[config.mk]
export PLATFORM = ihp-sg13g2
export DESIGN_NAME = regfile_burst_decoder
export DESIGN_NICKNAME = d
export VERILOG_FILES = /design/src/rtl/regfile_burst_decoder.sv
export SDC_FILE = /design/constraint.sdc
export NUM_CORES = 1
export LEC_CHECK = 0
export BUFFER_PORTS_ARGS = -buffer_cell sg13g2_buf_1
export CAP_MARGIN = 20
export CELL_PAD_IN_SITES_DETAIL_PLACEMENT = 0
export CELL_PAD_IN_SITES_GLOBAL_PLACEMENT = 2
export CORE_UTILIZATION = 40
export CTS_BUF_LIST = sg13g2_buf_8
export DETAILED_ROUTE_END_ITERATION = 10
export GPL_ROUTABILITY_DRIVEN = 0
export HOLD_SLACK_MARGIN = 0.12
export PLACE_DENSITY_LB_ADDON = 0.1
export SLEW_MARGIN = 20
export SYNTH_ARGS = -nofsm -noshare
export SYNTH_HDL_FRONTEND = slang
export SYNTH_SLANG_ARGS = --single-unit
[constraint.sdc]
create_clock -name clk -period 1.5 [get_ports clk]
set_input_delay 0.15 -clock clk [delete_from_list [all_inputs] [get_ports clk]]
set_output_delay 0.15 -clock clk [all_outputs]
set_load 0.01 [all_outputs]
[src/rtl/regfile_burst_decoder.sv]
// Register-file write-port decoder: accepts a burst request over valid/ready and
// issues one one-hot write enable per cycle over consecutive, wrapping addresses.
module regfile_burst_decoder #(
    parameter int unsigned ADDR_W       = 2,
    parameter int unsigned DATA_W       = 8,
    parameter int unsigned ZERO_PROTECT = 0
) (
    input  logic                     clk,
    input  logic                     rst_n,
    input  logic                     en,
    input  logic                     req_valid,
    output logic                     req_ready,
    input  logic [ADDR_W-1:0]        req_addr,
    input  logic [ADDR_W-1:0]        req_count,
    input  logic [DATA_W-1:0]        req_data,
    output logic [(1<<ADDR_W)-1:0]   wr_en,
    output logic [ADDR_W-1:0]        wr_addr,
    output logic [DATA_W-1:0]        wr_data,
    output logic                     busy
);

    localparam int unsigned DEPTH = 1 << ADDR_W;

    typedef enum logic {
        IDLE,
        BURST
    } state_t;

    state_t              state, state_n;
    logic [ADDR_W-1:0]   cur_addr, cur_addr_n;
    logic [ADDR_W-1:0]   remaining, remaining_n;
    logic [DATA_W-1:0]   burst_data, burst_data_n;
    logic [DEPTH-1:0]    wr_en_n;
    logic [ADDR_W-1:0]   wr_addr_n;
    logic [DATA_W-1:0]   wr_data_n;
    logic                protect_beat;

    // Handshake and activity flags are pure decodes of the state register.
    assign req_ready = (state == IDLE);
    assign busy      = (state == BURST);

    assign protect_beat = (ZERO_PROTECT != 0) && (cur_addr == '0);

    // State and registered outputs; reset clears wr_en immediately, aborting any burst.
    always_ff @(posedge clk or negedge rst_n) begin
        if (!rst_n) begin
            state      <= IDLE;
            cur_addr   <= '0;
            remaining  <= '0;
            burst_data <= '0;
            wr_en      <= '0;
            wr_addr    <= '0;
            wr_data    <= '0;
        end else begin
            state      <= state_n;
            cur_addr   <= cur_addr_n;
            remaining  <= remaining_n;
            burst_data <= burst_data_n;
            wr_en      <= wr_en_n;
            wr_addr    <= wr_addr_n;
            wr_data    <= wr_data_n;
        end
    end

    // Next-state and beat generation; wr_en defaults to zero on every non-beat edge.
    always_comb begin
        state_n      = state;
        cur_addr_n   = cur_addr;
        remaining_n  = remaining;
        burst_data_n = burst_data;
        wr_en_n      = '0;
        wr_addr_n    = wr_addr;
        wr_data_n    = wr_data;

        case (state)
            IDLE: begin
                if (req_valid) begin
                    cur_addr_n   = req_addr;
                    remaining_n  = req_count;
                    burst_data_n = req_data;
                    state_n      = BURST;
                end
            end
            BURST: begin
                if (en) begin
                    if (!protect_beat) begin
                        wr_en_n = DEPTH'(1) << cur_addr;
                    end
                    wr_addr_n  = cur_addr;
                    wr_data_n  = burst_data;
                    cur_addr_n = cur_addr + ADDR_W'(1);
                    if (remaining == '0) begin
                        state_n = IDLE;
                    end else begin
                        remaining_n = remaining - ADDR_W'(1);
                    end
                end
            end
            default: state_n = IDLE;
        endcase
    end

endmodule

[ihp-sg13g2_excerpts/config.mk]
# From ihp-sg13g2/config.mk (excerpt)
# The design's config.mk overrides what is set with ?=.
export DONT_USE_CELLS += \
sg13g2_lgcp_1 \
sg13g2_sighold \
sg13g2_slgcp_1 \
sg13g2_dfrbp_2
export CORE_MARGIN ?= 17.5
export PLACE_DENSITY ?= 0.65
export MIN_ROUTING_LAYER    ?= Metal2
export MAX_ROUTING_LAYER    ?= Metal5
[ihp-sg13g2_excerpts/tech.lef]
# From ihp-sg13g2/lef/sg13g2_tech.lef (excerpt)
LAYER Metal1
  TYPE ROUTING ;
  DIRECTION HORIZONTAL ;
  PITCH 0.42 ;
  WIDTH 0.16 ;
END Metal1
LAYER Metal2
  TYPE ROUTING ;
  DIRECTION VERTICAL ;
  PITCH 0.48 ;
  WIDTH 0.20 ;
END Metal2
LAYER Metal3
  TYPE ROUTING ;
  DIRECTION HORIZONTAL ;
  PITCH 0.42 ;
  WIDTH 0.20 ;
END Metal3
LAYER Metal4
  TYPE ROUTING ;
  DIRECTION VERTICAL ;
  PITCH 0.48 ;
  WIDTH 0.20 ;
END Metal4
LAYER Metal5
  TYPE ROUTING ;
  DIRECTION HORIZONTAL ;
  PITCH 0.42 ;
  WIDTH 0.20 ;
END Metal5
# From ihp-sg13g2/lef/sg13g2_stdcell.lef (excerpt)
SITE CoreSite
  CLASS CORE ;
  SIZE 0.48 BY 3.78 ;
END CoreSite
[ihp-sg13g2_excerpts/setRC.tcl]
# From ihp-sg13g2/setRC.tcl (excerpt)
# Resistance in kohm and capacitance in pF, per um of wire. Final timing uses extracted values instead.
set_layer_rc -layer Metal2 -resistance 2.53519E-03 -capacitance 1.69121E-04
set_layer_rc -layer Metal3 -resistance 1.54329E-03 -capacitance 1.82832E-04
set_layer_rc -layer Metal4 -resistance 6.31424E-04 -capacitance 1.66454E-04
set_layer_rc -layer Metal5 -resistance 6.84051E-04 -capacitance 8.57431E-05
set_wire_rc -signal -resistance 2.07259E-03 -capacitance 1.73072E-04
set_wire_rc -clock -resistance 2.48603E-03 -capacitance 1.44812E-04
[ihp-sg13g2_excerpts/cells.lib]
/* An excerpt, not the whole library; the values are those that the flow read. Cells: for some kinds
   of gate, the type with the most instances after synthesis (run 1). It also covers part of the
   worst setup path after layout (run 1). Delay tables are given for some arcs of that path, cut to
   the rows and columns near its slews and loads. Of an arc's conditions, only those that set its
   delay on the path are kept. The other tables are samples, cut to their first index points.
   Everything else is left out. */
/* ihp-sg13g2/lib/sg13g2_stdcell_typ_1p20V_25C.lib */
library (sg13g2_stdcell_typ_1p20V_25C) {
  delay_model : table_lookup;
  capacitive_load_unit (1,pf);
  leakage_power_unit : "1pW";
  time_unit : "1ns";
  voltage_unit : "1V";
  nom_temperature : 25;
  nom_voltage : 1.2;
  operating_conditions (sg13g2_stdcell_typ_1p20V_25C) {
    process : 1;
    temperature : 25;
    voltage : 1.2;
  }
  lu_table_template (TIMING_DELAY_7x7ds1) {
    variable_1 : input_net_transition;
    variable_2 : total_output_net_capacitance;
  }
  power_lut_template (passive_POWER_7x1ds1) {
    variable_1 : input_transition_time;
  }
  cell (sg13g2_a21oi_1) {
    area : 9.072;
    cell_leakage_power : 114.477;
    pin (Y) {
      direction : "output";
      function : "!((A1*A2)+B1)";
    }
    pin (A1) {
      direction : "input";
      capacitance : 0.00301392;
      rise_capacitance : 0.00298592;
      fall_capacitance : 0.00304192;
    }
    pin (A2) {
      direction : "input";
      capacitance : 0.00304949;
      rise_capacitance : 0.00309582;
      fall_capacitance : 0.00300316;
    }
    pin (B1) {
      direction : "input";
      capacitance : 0.00287829;
      rise_capacitance : 0.0029488;
      fall_capacitance : 0.00280779;
    }
  }
  cell (sg13g2_buf_2) {
    area : 9.072;
    pin (X) {
      direction : "output";
      function : "A";
      timing () {
        related_pin : "A";
        timing_sense : positive_unate;
        timing_type : combinational;
        cell_rise (TIMING_DELAY_7x7ds1) {
          index_1 ("0.0966, 0.174, 0.3294, 0.6408");
          index_2 ("0.001, 0.0468, 0.078");
          values ( \
            "0.0935084, 0.164723, 0.20844", \
            "0.117733, 0.190429, 0.234213", \
            "0.152792, 0.229717, 0.272788", \
            "0.200937, 0.287749, 0.330368" \
          );
        }
      }
    }
    pin (A) {
      direction : "input";
      capacitance : 0.00261926;
      rise_capacitance : 0.002663;
      fall_capacitance : 0.00257552;
    }
  }
  cell (sg13g2_dfrbpq_1) {
    area : 48.9888;
    cell_leakage_power : 510.516;
    pin (Q) {
      direction : "output";
      function : "IQ";
      timing () {
        related_pin : "CLK";
        timing_sense : non_unate;
        timing_type : rising_edge;
        cell_fall (TIMING_DELAY_7x7ds1) {
          index_1 ("0.0186, 0.0966");
          index_2 ("0.001, 0.0234, 0.039");
          values ( \
            "0.154285, 0.209118, 0.243731", \
            "0.191894, 0.246853, 0.281603" \
          );
        }
      }
    }
    pin (CLK) {
      direction : "input";
      capacitance : 0.00276968;
      rise_capacitance : 0.00296935;
      fall_capacitance : 0.00253673;
      internal_power () {
        rise_power (passive_POWER_7x1ds1) {
          index_1 ("0.0186, 0.0966, 0.174");
          values ( \
            "0.0110468, 0.0106605, 0.0106869" \
          );
        }
      }
    }
    pin (D) {
      direction : "input";
      capacitance : 0.00141962;
      rise_capacitance : 0.00140953;
      fall_capacitance : 0.00142972;
    }
    pin (RESET_B) {
      direction : "input";
      capacitance : 0.00508666;
      rise_capacitance : 0.00509659;
      fall_capacitance : 0.00507838;
    }
    ff (IQ,IQN) {
      clear : "RESET_B'";
      clocked_on : "CLK";
      next_state : "D";
    }
  }
  cell (sg13g2_mux2_1) {
    area : 18.144;
    cell_leakage_power : 246.339;
    pin (X) {
      direction : "output";
      function : "(!S*A0)+(S*A1)";
      timing () {
        related_pin : "S";
        timing_sense : negative_unate;
        timing_type : combinational;
        when : "(A0 * !A1)";
        cell_fall (TIMING_DELAY_7x7ds1) {
          index_1 ("0.0186, 0.0966");
          index_2 ("0.001, 0.0234, 0.039");
          values ( \
            "0.138607, 0.204684, 0.240811", \
            "0.171992, 0.237997, 0.274246" \
          );
        }
      }
    }
    pin (A0) {
      direction : "input";
      capacitance : 0.00278055;
      rise_capacitance : 0.00282301;
      fall_capacitance : 0.00273808;
    }
    pin (A1) {
      direction : "input";
      capacitance : 0.00288461;
      rise_capacitance : 0.0029269;
      fall_capacitance : 0.00284232;
    }
    pin (S) {
      direction : "input";
      capacitance : 0.00505031;
      rise_capacitance : 0.00509659;
      fall_capacitance : 0.00500403;
    }
  }
  cell (sg13g2_nor2b_1) {
    area : 9.072;
    pin (Y) {
      direction : "output";
      function : "!(A+!B_N)";
      timing () {
        related_pin : "A";
        timing_sense : negative_unate;
        timing_type : combinational;
        cell_rise (TIMING_DELAY_7x7ds1) {
          index_1 ("0.0966, 0.174, 0.3294");
          index_2 ("0.0234, 0.039, 0.0648");
          values ( \
            "0.20336, 0.293643, 0.442558", \
            "0.236802, 0.328509, 0.477004", \
            "0.29499, 0.396034, 0.549591" \
          );
        }
      }
    }
    pin (A) {
      direction : "input";
      capacitance : 0.00292348;
      rise_capacitance : 0.00299738;
      fall_capacitance : 0.00284958;
    }
    pin (B_N) {
      direction : "input";
      capacitance : 0.00226593;
      rise_capacitance : 0.00229613;
      fall_capacitance : 0.00223574;
    }
  }
  cell (sg13g2_nor3_1) {
    area : 9.072;
    cell_leakage_power : 95.0841;
    pin (Y) {
      direction : "output";
      function : "!(A+B+C)";
    }
    pin (A) {
      direction : "input";
      capacitance : 0.00301098;
      rise_capacitance : 0.00297013;
      fall_capacitance : 0.00305182;
    }
    pin (B) {
      direction : "input";
      capacitance : 0.00302226;
      rise_capacitance : 0.00301265;
      fall_capacitance : 0.00303188;
    }
    pin (C) {
      direction : "input";
      capacitance : 0.00289876;
      rise_capacitance : 0.00297618;
      fall_capacitance : 0.00282134;
    }
  }
}
# == Word-level counts from Yosys, hierarchy flattened ==
# Index checks and enable logic that the tools add are counted.
# classes
n_addsub,2
eq_ne,3
n_shift,1
muxes,13
bitwise,1
reduce_logical,5
# op_table
cell,count
$mux W2,5
$mux W4,2
$pmux W2 S2,2
$ne A2 B2 Y1 const B,3
$reduce_and A2 Y1,3
$shl A1 B2 Y4 const A,1
$mux W1,3
$reduce_and A3 Y1,1
$add A2 B1 Y2 const B,1
$logic_not A2 Y1,1
$pmux W1 S2,1
$sub A2 B1 Y2 const B,1
$not A1 Y1,1
# word_totals
reg_bits,27
in_bits,16
out_inout_bits,16
elab_cells,32

# == Longest topological paths before layout ==
# Gate-level depths: netlist (run 1).
# logic_depth
depth_word,4
mapped_depth,4
mapped_depth_nobuf,3

# == Worst setup path before layout (run 1) ==
# No wires, ideal clock.
# synth_timing
path_type,flip-flop to flip-flop
start,reg state (netlist: busy)
end,reg wr_data[3]
setup_ns,0.118
arrival_ns,0.636
required_time_ns,1.382
path_slack_ns,0.746
stages_incl_launch_ff,4
n_path_buf,1
synth_period_minus_slack_ns,0.754
cell_sequence,dfrbpq_1 > nand2_2 > buf_8 > mux2_1
# synth_between
elab_chain_len,1
# synth_rtl
element,line,text
"start, declared",29,"state_t state, state_n;"
"start signal, assigned",55,state <= state_n;
$reduce_and A2 Y1 (no source line),n/a,
"end signal, assigned",61,wr_data <= wr_data_n;
"end, declared",18,"output logic [DATA_W-1:0] wr_data,"
# No other way between the ends.
# A chain may end at the register's enable or synchronous reset.

# == Worst setup path after layout (run 1) ==
# layout_timing
start,reg state (netlist: busy)
end,reg burst_data[6]
# layout_between
elab_chain_len,2
# layout_rtl
element,line,text
$not A1 Y1 (no source line),n/a,
$reduce_and A2 Y1 (no source line),n/a,
"end signal, assigned",58,burst_data <= burst_data_n;
"end, declared",32,"logic [DATA_W-1:0] burst_data, burst_data_n;"
# No other way between the ends.

# == The excerpt's cells in the synthesized netlist (run 1) ==
# synth_cell_usage
cell_type,count,area_um2
dfrbpq_1,27,1322.7
mux2_1,14,254.0
a21oi_1,6,54.4
nor3_1,4,36.3
nor2b_1,3,27.2
other types (13),26,283.0
total,80,1977.7

# == Worst setup path after layout (run 1), arc by arc ==
# With extracted wires. A load is pins plus wire; the timer also models wire resistance, so a delay can differ from the table's value at that load.
# layout_path_start
path_type,flip-flop to flip-flop
launch_clk_at_ns,0.1433
# layout_path_arcs
cell_type,pins,edges,input_wire_delay_ns,in_slew_ns,fanout,output_load_pF,arc_delay_ns
dfrbpq_1,CLK -> Q,rise -> fall,0.0000,0.0306,7,0.0317,0.2330
nor2b_1,A -> Y,fall -> rise,0.0003,0.1026,5,0.0289,0.2378
buf_2,A -> X,rise -> rise,0.0002,0.2509,5,0.0309,0.1836
mux2_1,S -> X,rise -> fall,0.0005,0.0774,1,0.0017,0.1658
# layout_path_end
arrival_ns,0.9645
required_time_ns,1.5255
path_slack_ns,0.5610

==> results of run 1 <==
[worst register-to-register path: stages, from the launching register on]
cell and delay (ns):
dfrbpq_1 0.23, nor2b_1 0.24, buf_2 0.18, mux2_1 0.17
[worst paths after layout]
check / startpoint / endpoint / slack (ns) / cells after the start
worst min register to register: wr_addr[0] / wr_addr[0] / 0.28 / 2
worst max register to register: busy / burst_data[6] / 0.56 / 3
worst min-delay path: req_data[7] / burst_data[7] / 0.19 / 2
min in group asynchronous: rst_n / wr_data[0] / 0.30 / 1
worst max-delay path: busy / burst_data[6] / 0.56 / 3
max in group asynchronous: rst_n / burst_data[1] / 0.91 / 2
[final cells by class]
class	instances	area [um^2]
fill	281	2400
sequential	27	1320
multi-input combinational	47	595
timing repair buffer	37	270
clock buffer	5	118
inverter	4	21.8
clock inverter	1	5.44
[cells by family after synthesis]
family | after synthesis | synth area share, %
flops | 27 | 66.9
mux | 17 | 15.9
simple gates | 17 | 7.61
compound gates | 12 | 5.87
buf+inv | 6 | 3.03
xor+xnor | 1 | 0.734
[synthesized netlist by cell type, types with 2 or more instances]
cell / count / area (um^2)
a21oi_1: 6 / 54.4
dfrbpq_1: 27 / 1320
inv_1: 4 / 21.8
mux2_1: 14 / 254
mux2_2: 3 / 59.9
nand2_1: 3 / 21.8
nand2b_1: 3 / 27.2
nor2_1: 2 / 14.5
nor2b_1: 3 / 27.2
nor3_1: 4 / 36.3
o21ai_1: 4 / 36.3
[registers in the layout (all words and copies together), names as in the netlist]
signal	flops
wr_en	4
wr_addr	2
burst_data	8
remaining	2
cur_addr	2
wr_data	8
busy	1
[cell usage in the layout, fill, tap and decap left out]
cell,count
a21oi_1,6
a221oi_1,1
a22oi_1,1
buf_1,36
buf_2,1
buf_8,5
dfrbpq_1,27
inv_1,5
mux2_1,14
mux2_2,3
nand2_1,3
nand2_2,1
nand2b_1,3
nand3b_1,1
nor2_1,2
nor2b_1,3
nor3_1,4
o21ai_1,4
xnor2_1,1
[through the flow]
stage / std cells / power [mW] / worst slack, ns / cell area (um^2) / utilization (%)
finish: 121 / 2.48 / 0.561 / 2330 / 49.3
global route: 121 / 2.62 / 0.476 / 2330 / 49.3
CTS: 121 / 2.51 / 0.549 / 2330 / 49.3
detailed placement: 115 / 2.10 / 0.442 / 2210 / 46.7
global placement: 115 / 2.09 / 0.477 / 2210 / 46.7
floorplan: 80 / 1.91 / 0.746 / 1980 / -
[where the power goes]
part | switching [mW] | internal [mW]
logic | 0.220 | 0.292
clock network | 0.165 | 0.248
registers | 0.122 | 1.43
total | 0.507 | 1.97
[routing by layer]
metal	share of wire, %	GRT usage (%)	vias to the layer above
Metal5	0	0	-
Metal1	-	-	384
Metal3	46	6.68	5
Metal4	0.74	0	0
Metal2	53	10.4	279
==> impl_metrics.tcl, run 1 <==
set metrics [dict create \
    synth_area_per_cell_um2 24.7 \
    die_h_um 105 \
    synthDistinctLibCells 18 \
    fin_tns_setup_ns 0 \
    ios 32 \
    relSlewSlack_pct 90.0 \
    via_count 668 \
    cts_max_level 2 \
    seq_area_frac_synth_pct 66.9 \
    crit_slowest_cell "nor2b_1" \
    num-nets-final 138 \
    area_growth_pct 18.0 \
    cts_buffer_depth 2 \
    drc_errors 0 \
    die_x_um 105 \
    p_leak_nw 161 \
    drive_above_1_share_pct 8.26 \
    post-cts-setup-buffer-count 0 \
    grt_pass1_vias 699 \
    ys_ff_latch 27 \
    finalCritPeriodShare_pct 62.6 \
    routed_wl_mm 2.98 \
    maxCapViolations 0 \
    wl_metal3_mm 1.38 \
    cts_sinks 27 \
    ctsHoldBuffers 0 \
    finalCriticalPeriod_ns 0.939 \
    cts-resized-gates 0 \
    crit_arrival_ns 0.96 \
    rows 18 \
    fanout_violations 0 \
    ys.flop_type "dfrbpq_1" \
    path_buf_inv 1 \
    dr.pass1.iters 4 \
    grt_max_degree 9 \
    ir_worst_vdd_mv 4.54 \
    crit_path_start_kind "flop" \
    numPortBuffers 31 \
    hold_slack_ns 0.192 \
    grt.overflow.total 0 \
    clock-root-buffer "buf_8" \
    syn_area_mm2 0.00198 \
    slew_viol_final 0 \
    n_antenna_cell 0 \
    drtAntennaViolNets 0 \
    antenna_found_initial 0 \
    crit_chain "nor2b_1 > buf_2 > mux2_1" \
    report.final.setup_viol 0 \
    finalHoldViolCount 0 \
    clkSlewWorstSetupHoldPaths_ns 0.03 \
    worst_pin_slew_ns 0.251 \
    power_density_mw_per_mm2 1060 \
    clk_latency_ns 0.14 \
    mappedNetlistNets 96 \
    initial_core_util_pct 41.8 \
    grt.total_usage_pct 4.16 \
    slowest_delay_ns 0.24 \
    cts_tree "done" \
    taps 0 \
    via_per_inst 5.52 \
    max_freq_ghz 1.06 \
    die-area_mm2 0.0111 \
    cp.required_ns 1.53 \
    path_class "reg -> reg" \
    cts_buffers 5 \
    route.metal4.wl_um 22 \
    drt-wirelength-per-cell_um 24.6 \
    wl_metal2_mm 1.57 \
    end_kind "flop" \
    rsz0062_at_grt "no" \
    grt_pass1_wl_mm 4.64 \
    crit_fanout 7 \
    dp_hpwl_mm 2.38 \
    min_path_type "in -> reg" \
    status "completed" \
    skew_ns 0.00302 \
    crit_family "simple AND/OR/NAND/NOR gates" \
    coreArea_mm2 0.00474 \
    drt_iter0_markers 14 \
    synthCells 80 \
    yosysWarnings 1 \
]
(Power assumes the default switching activity.)
==> run 2: changes to the inputs <==
Settings changed: CORE_UTILIZATION 40 to 37.
Clock period 1.5 ns to 0.94 ns, I/O delays scaled along.
==> impl_metrics.tcl, run 2 (synthesis gave the netlist of run 1 again) <==
set metrics [dict create \
    crit_slowest_cell "dfrbpq_1" \
    min_path_type "in -> reg" \
    end_kind "flop" \
    finalHoldViolCount 0 \
    drive_above_1_share_pct 9.45 \
    rows 18 \
    cts_max_level 2 \
    grt.total_usage_pct 4.09 \
    via_count 711 \
    die-area_mm2 0.0117 \
    placed_cells 121 \
    clock-root-buffer "buf_8" \
    crit_chain "nor2b_1 > buf_1 > mux2_1" \
    crit_fanout 7 \
    dpl_cell_area_mm2 0.00230 \
    coreArea_mm2 0.00493 \
    slew_viol_final 0 \
    grtUsagemetal2_pct 10.1 \
    report.final.setup_viol 0 \
    drc_errors 0 \
    power_density_mw_per_mm2 1640 \
    total_power_mw 3.99 \
    p_leak_nw 170 \
    area_growth_pct 22.6 \
    hold_slack_ns 0.139 \
    dr.pass1.iters 4 \
    ir_worst_vdd_mv 7.03 \
    initial_core_util_pct 40.1 \
    slowest_delay_ns 0.23 \
    worst_pin_slew_ns 0.229 \
    via_per_inst 5.60 \
    dp_hpwl_mm 2.50 \
    antenna_found_initial 0 \
    status "completed" \
    finalWorstSetupSlack_ns 0.133 \
    cts_buffers 5 \
    drt-wirelength-per-cell_um 24.7 \
    cts_buffer_depth 2 \
    relSlewSlack_pct 90.9 \
    path_class "reg -> reg" \
    skew_ns 0.00248 \
    grt_pass1_vias 783 \
    busiest_layer "Metal2" \
    clk_latency_ns 0.14 \
    cts_sinks 27 \
    crit_path_start_kind "flop" \
    rsz0062_at_grt "no" \
    final_cell_mix "buf_1, dfrbpq_1, mux2_1, buf_8, a21oi_1" \
    design_area_mm2 0.00242 \
    drt_iter0_markers 26 \
    place_ws_ns 0.121 \
    die_x_um 108 \
    reg_top3 "burst_data: 8 flops, wr_data: 8 flops, wr_en: 4 flops" \
    utilization_pct 49.2 \
    rrSetupSlack_ns 0.13 \
    ios 32 \
    max_freq_ghz 1.24 \
    cts_tree "done" \
    final_common_cell "buf_1" \
    numPortBuffers 31 \
    finalCritPeriodShare_pct 85.9 \
    grt_max_degree 9 \
    cts-resized-gates 0 \
    routed_wl_mm 3.14 \
    maxCapViolations 0 \
    fanout_violations 0 \
    finalCriticalPeriod_ns 0.807 \
    post-cts-setup-buffer-count 0 \
    die_h_um 108 \
    cp.required_ns 0.97 \
    grt.overflow.total 0 \
    clkSlewWorstSetupHoldPaths_ns 0.03 \
    metal3_usage_pct 6.71 \
    taps 0 \
    instances_no_fill 127 \
    crit_arrival_ns 0.83 \
    n_antenna_cell 0 \
    ctsHoldBuffers 0 \
    num-nets-final 144 \
    grt_pass1_wl_mm 5.18 \
    drtAntennaViolNets 0 \
    use_metal4_pct 0 \
    fin_tns_setup_ns 0 \
]
==> run 2: cell count changes in the layout (fill, tap and decap cells not counted), sizes merged <==
cell  previous run  this run
buf             42        48
==> run 2: report_power, final <==
group	internal (mW)	switching [mW]	total [mW]
sequential	2.29	0.192	2.48
combinational	0.485	0.366	0.851
clock	0.396	0.259	0.655
total	3.17	0.818	3.99
==> run 2: path summary, 6_finish.rpt <==
| path | start | endpoint | cells past startpoint |
|---|---|---|---|
| setup / recovery | busy | burst_data[5] | 3 |
| hold / removal | req_data[2] | burst_data[2] | 2 |
| setup reg to reg | busy | burst_data[5] | 3 |
| hold reg to reg | wr_addr[0] | wr_addr[0] | 2 |
| max in group asynchronous | rst_n | wr_addr[0] | 3 |
| min in group asynchronous | rst_n | remaining[0] | 1 |
==> run 2: critical path, delay by kind of cell, from the launching register on <==
family                 cells  cell delay, ns
muxes                      1            0.19
and+or+nand+nor            1            0.10
DFF                        1            0.23
buffers and inverters      1            0.18
==> run 2: per-layer routing <==
metal   wire length (um)  vias to the layer above
Metal1                 -                      398
Metal2              1650                      311
Metal3              1480                        2
Metal4                15                        0
Metal5                 0                        -
==> run 2: area by class of cell <==
class / count / area (um^2)
Inverter: 4 / 21.8
Clock buffer: 5 / 118
Fill cell: 287 / 2510
Sequential cell: 27 / 1320
Multi-Input combinational cell: 47 / 595
Timing Repair Buffer: 43 / 361
Clock inverter: 1 / 5.44
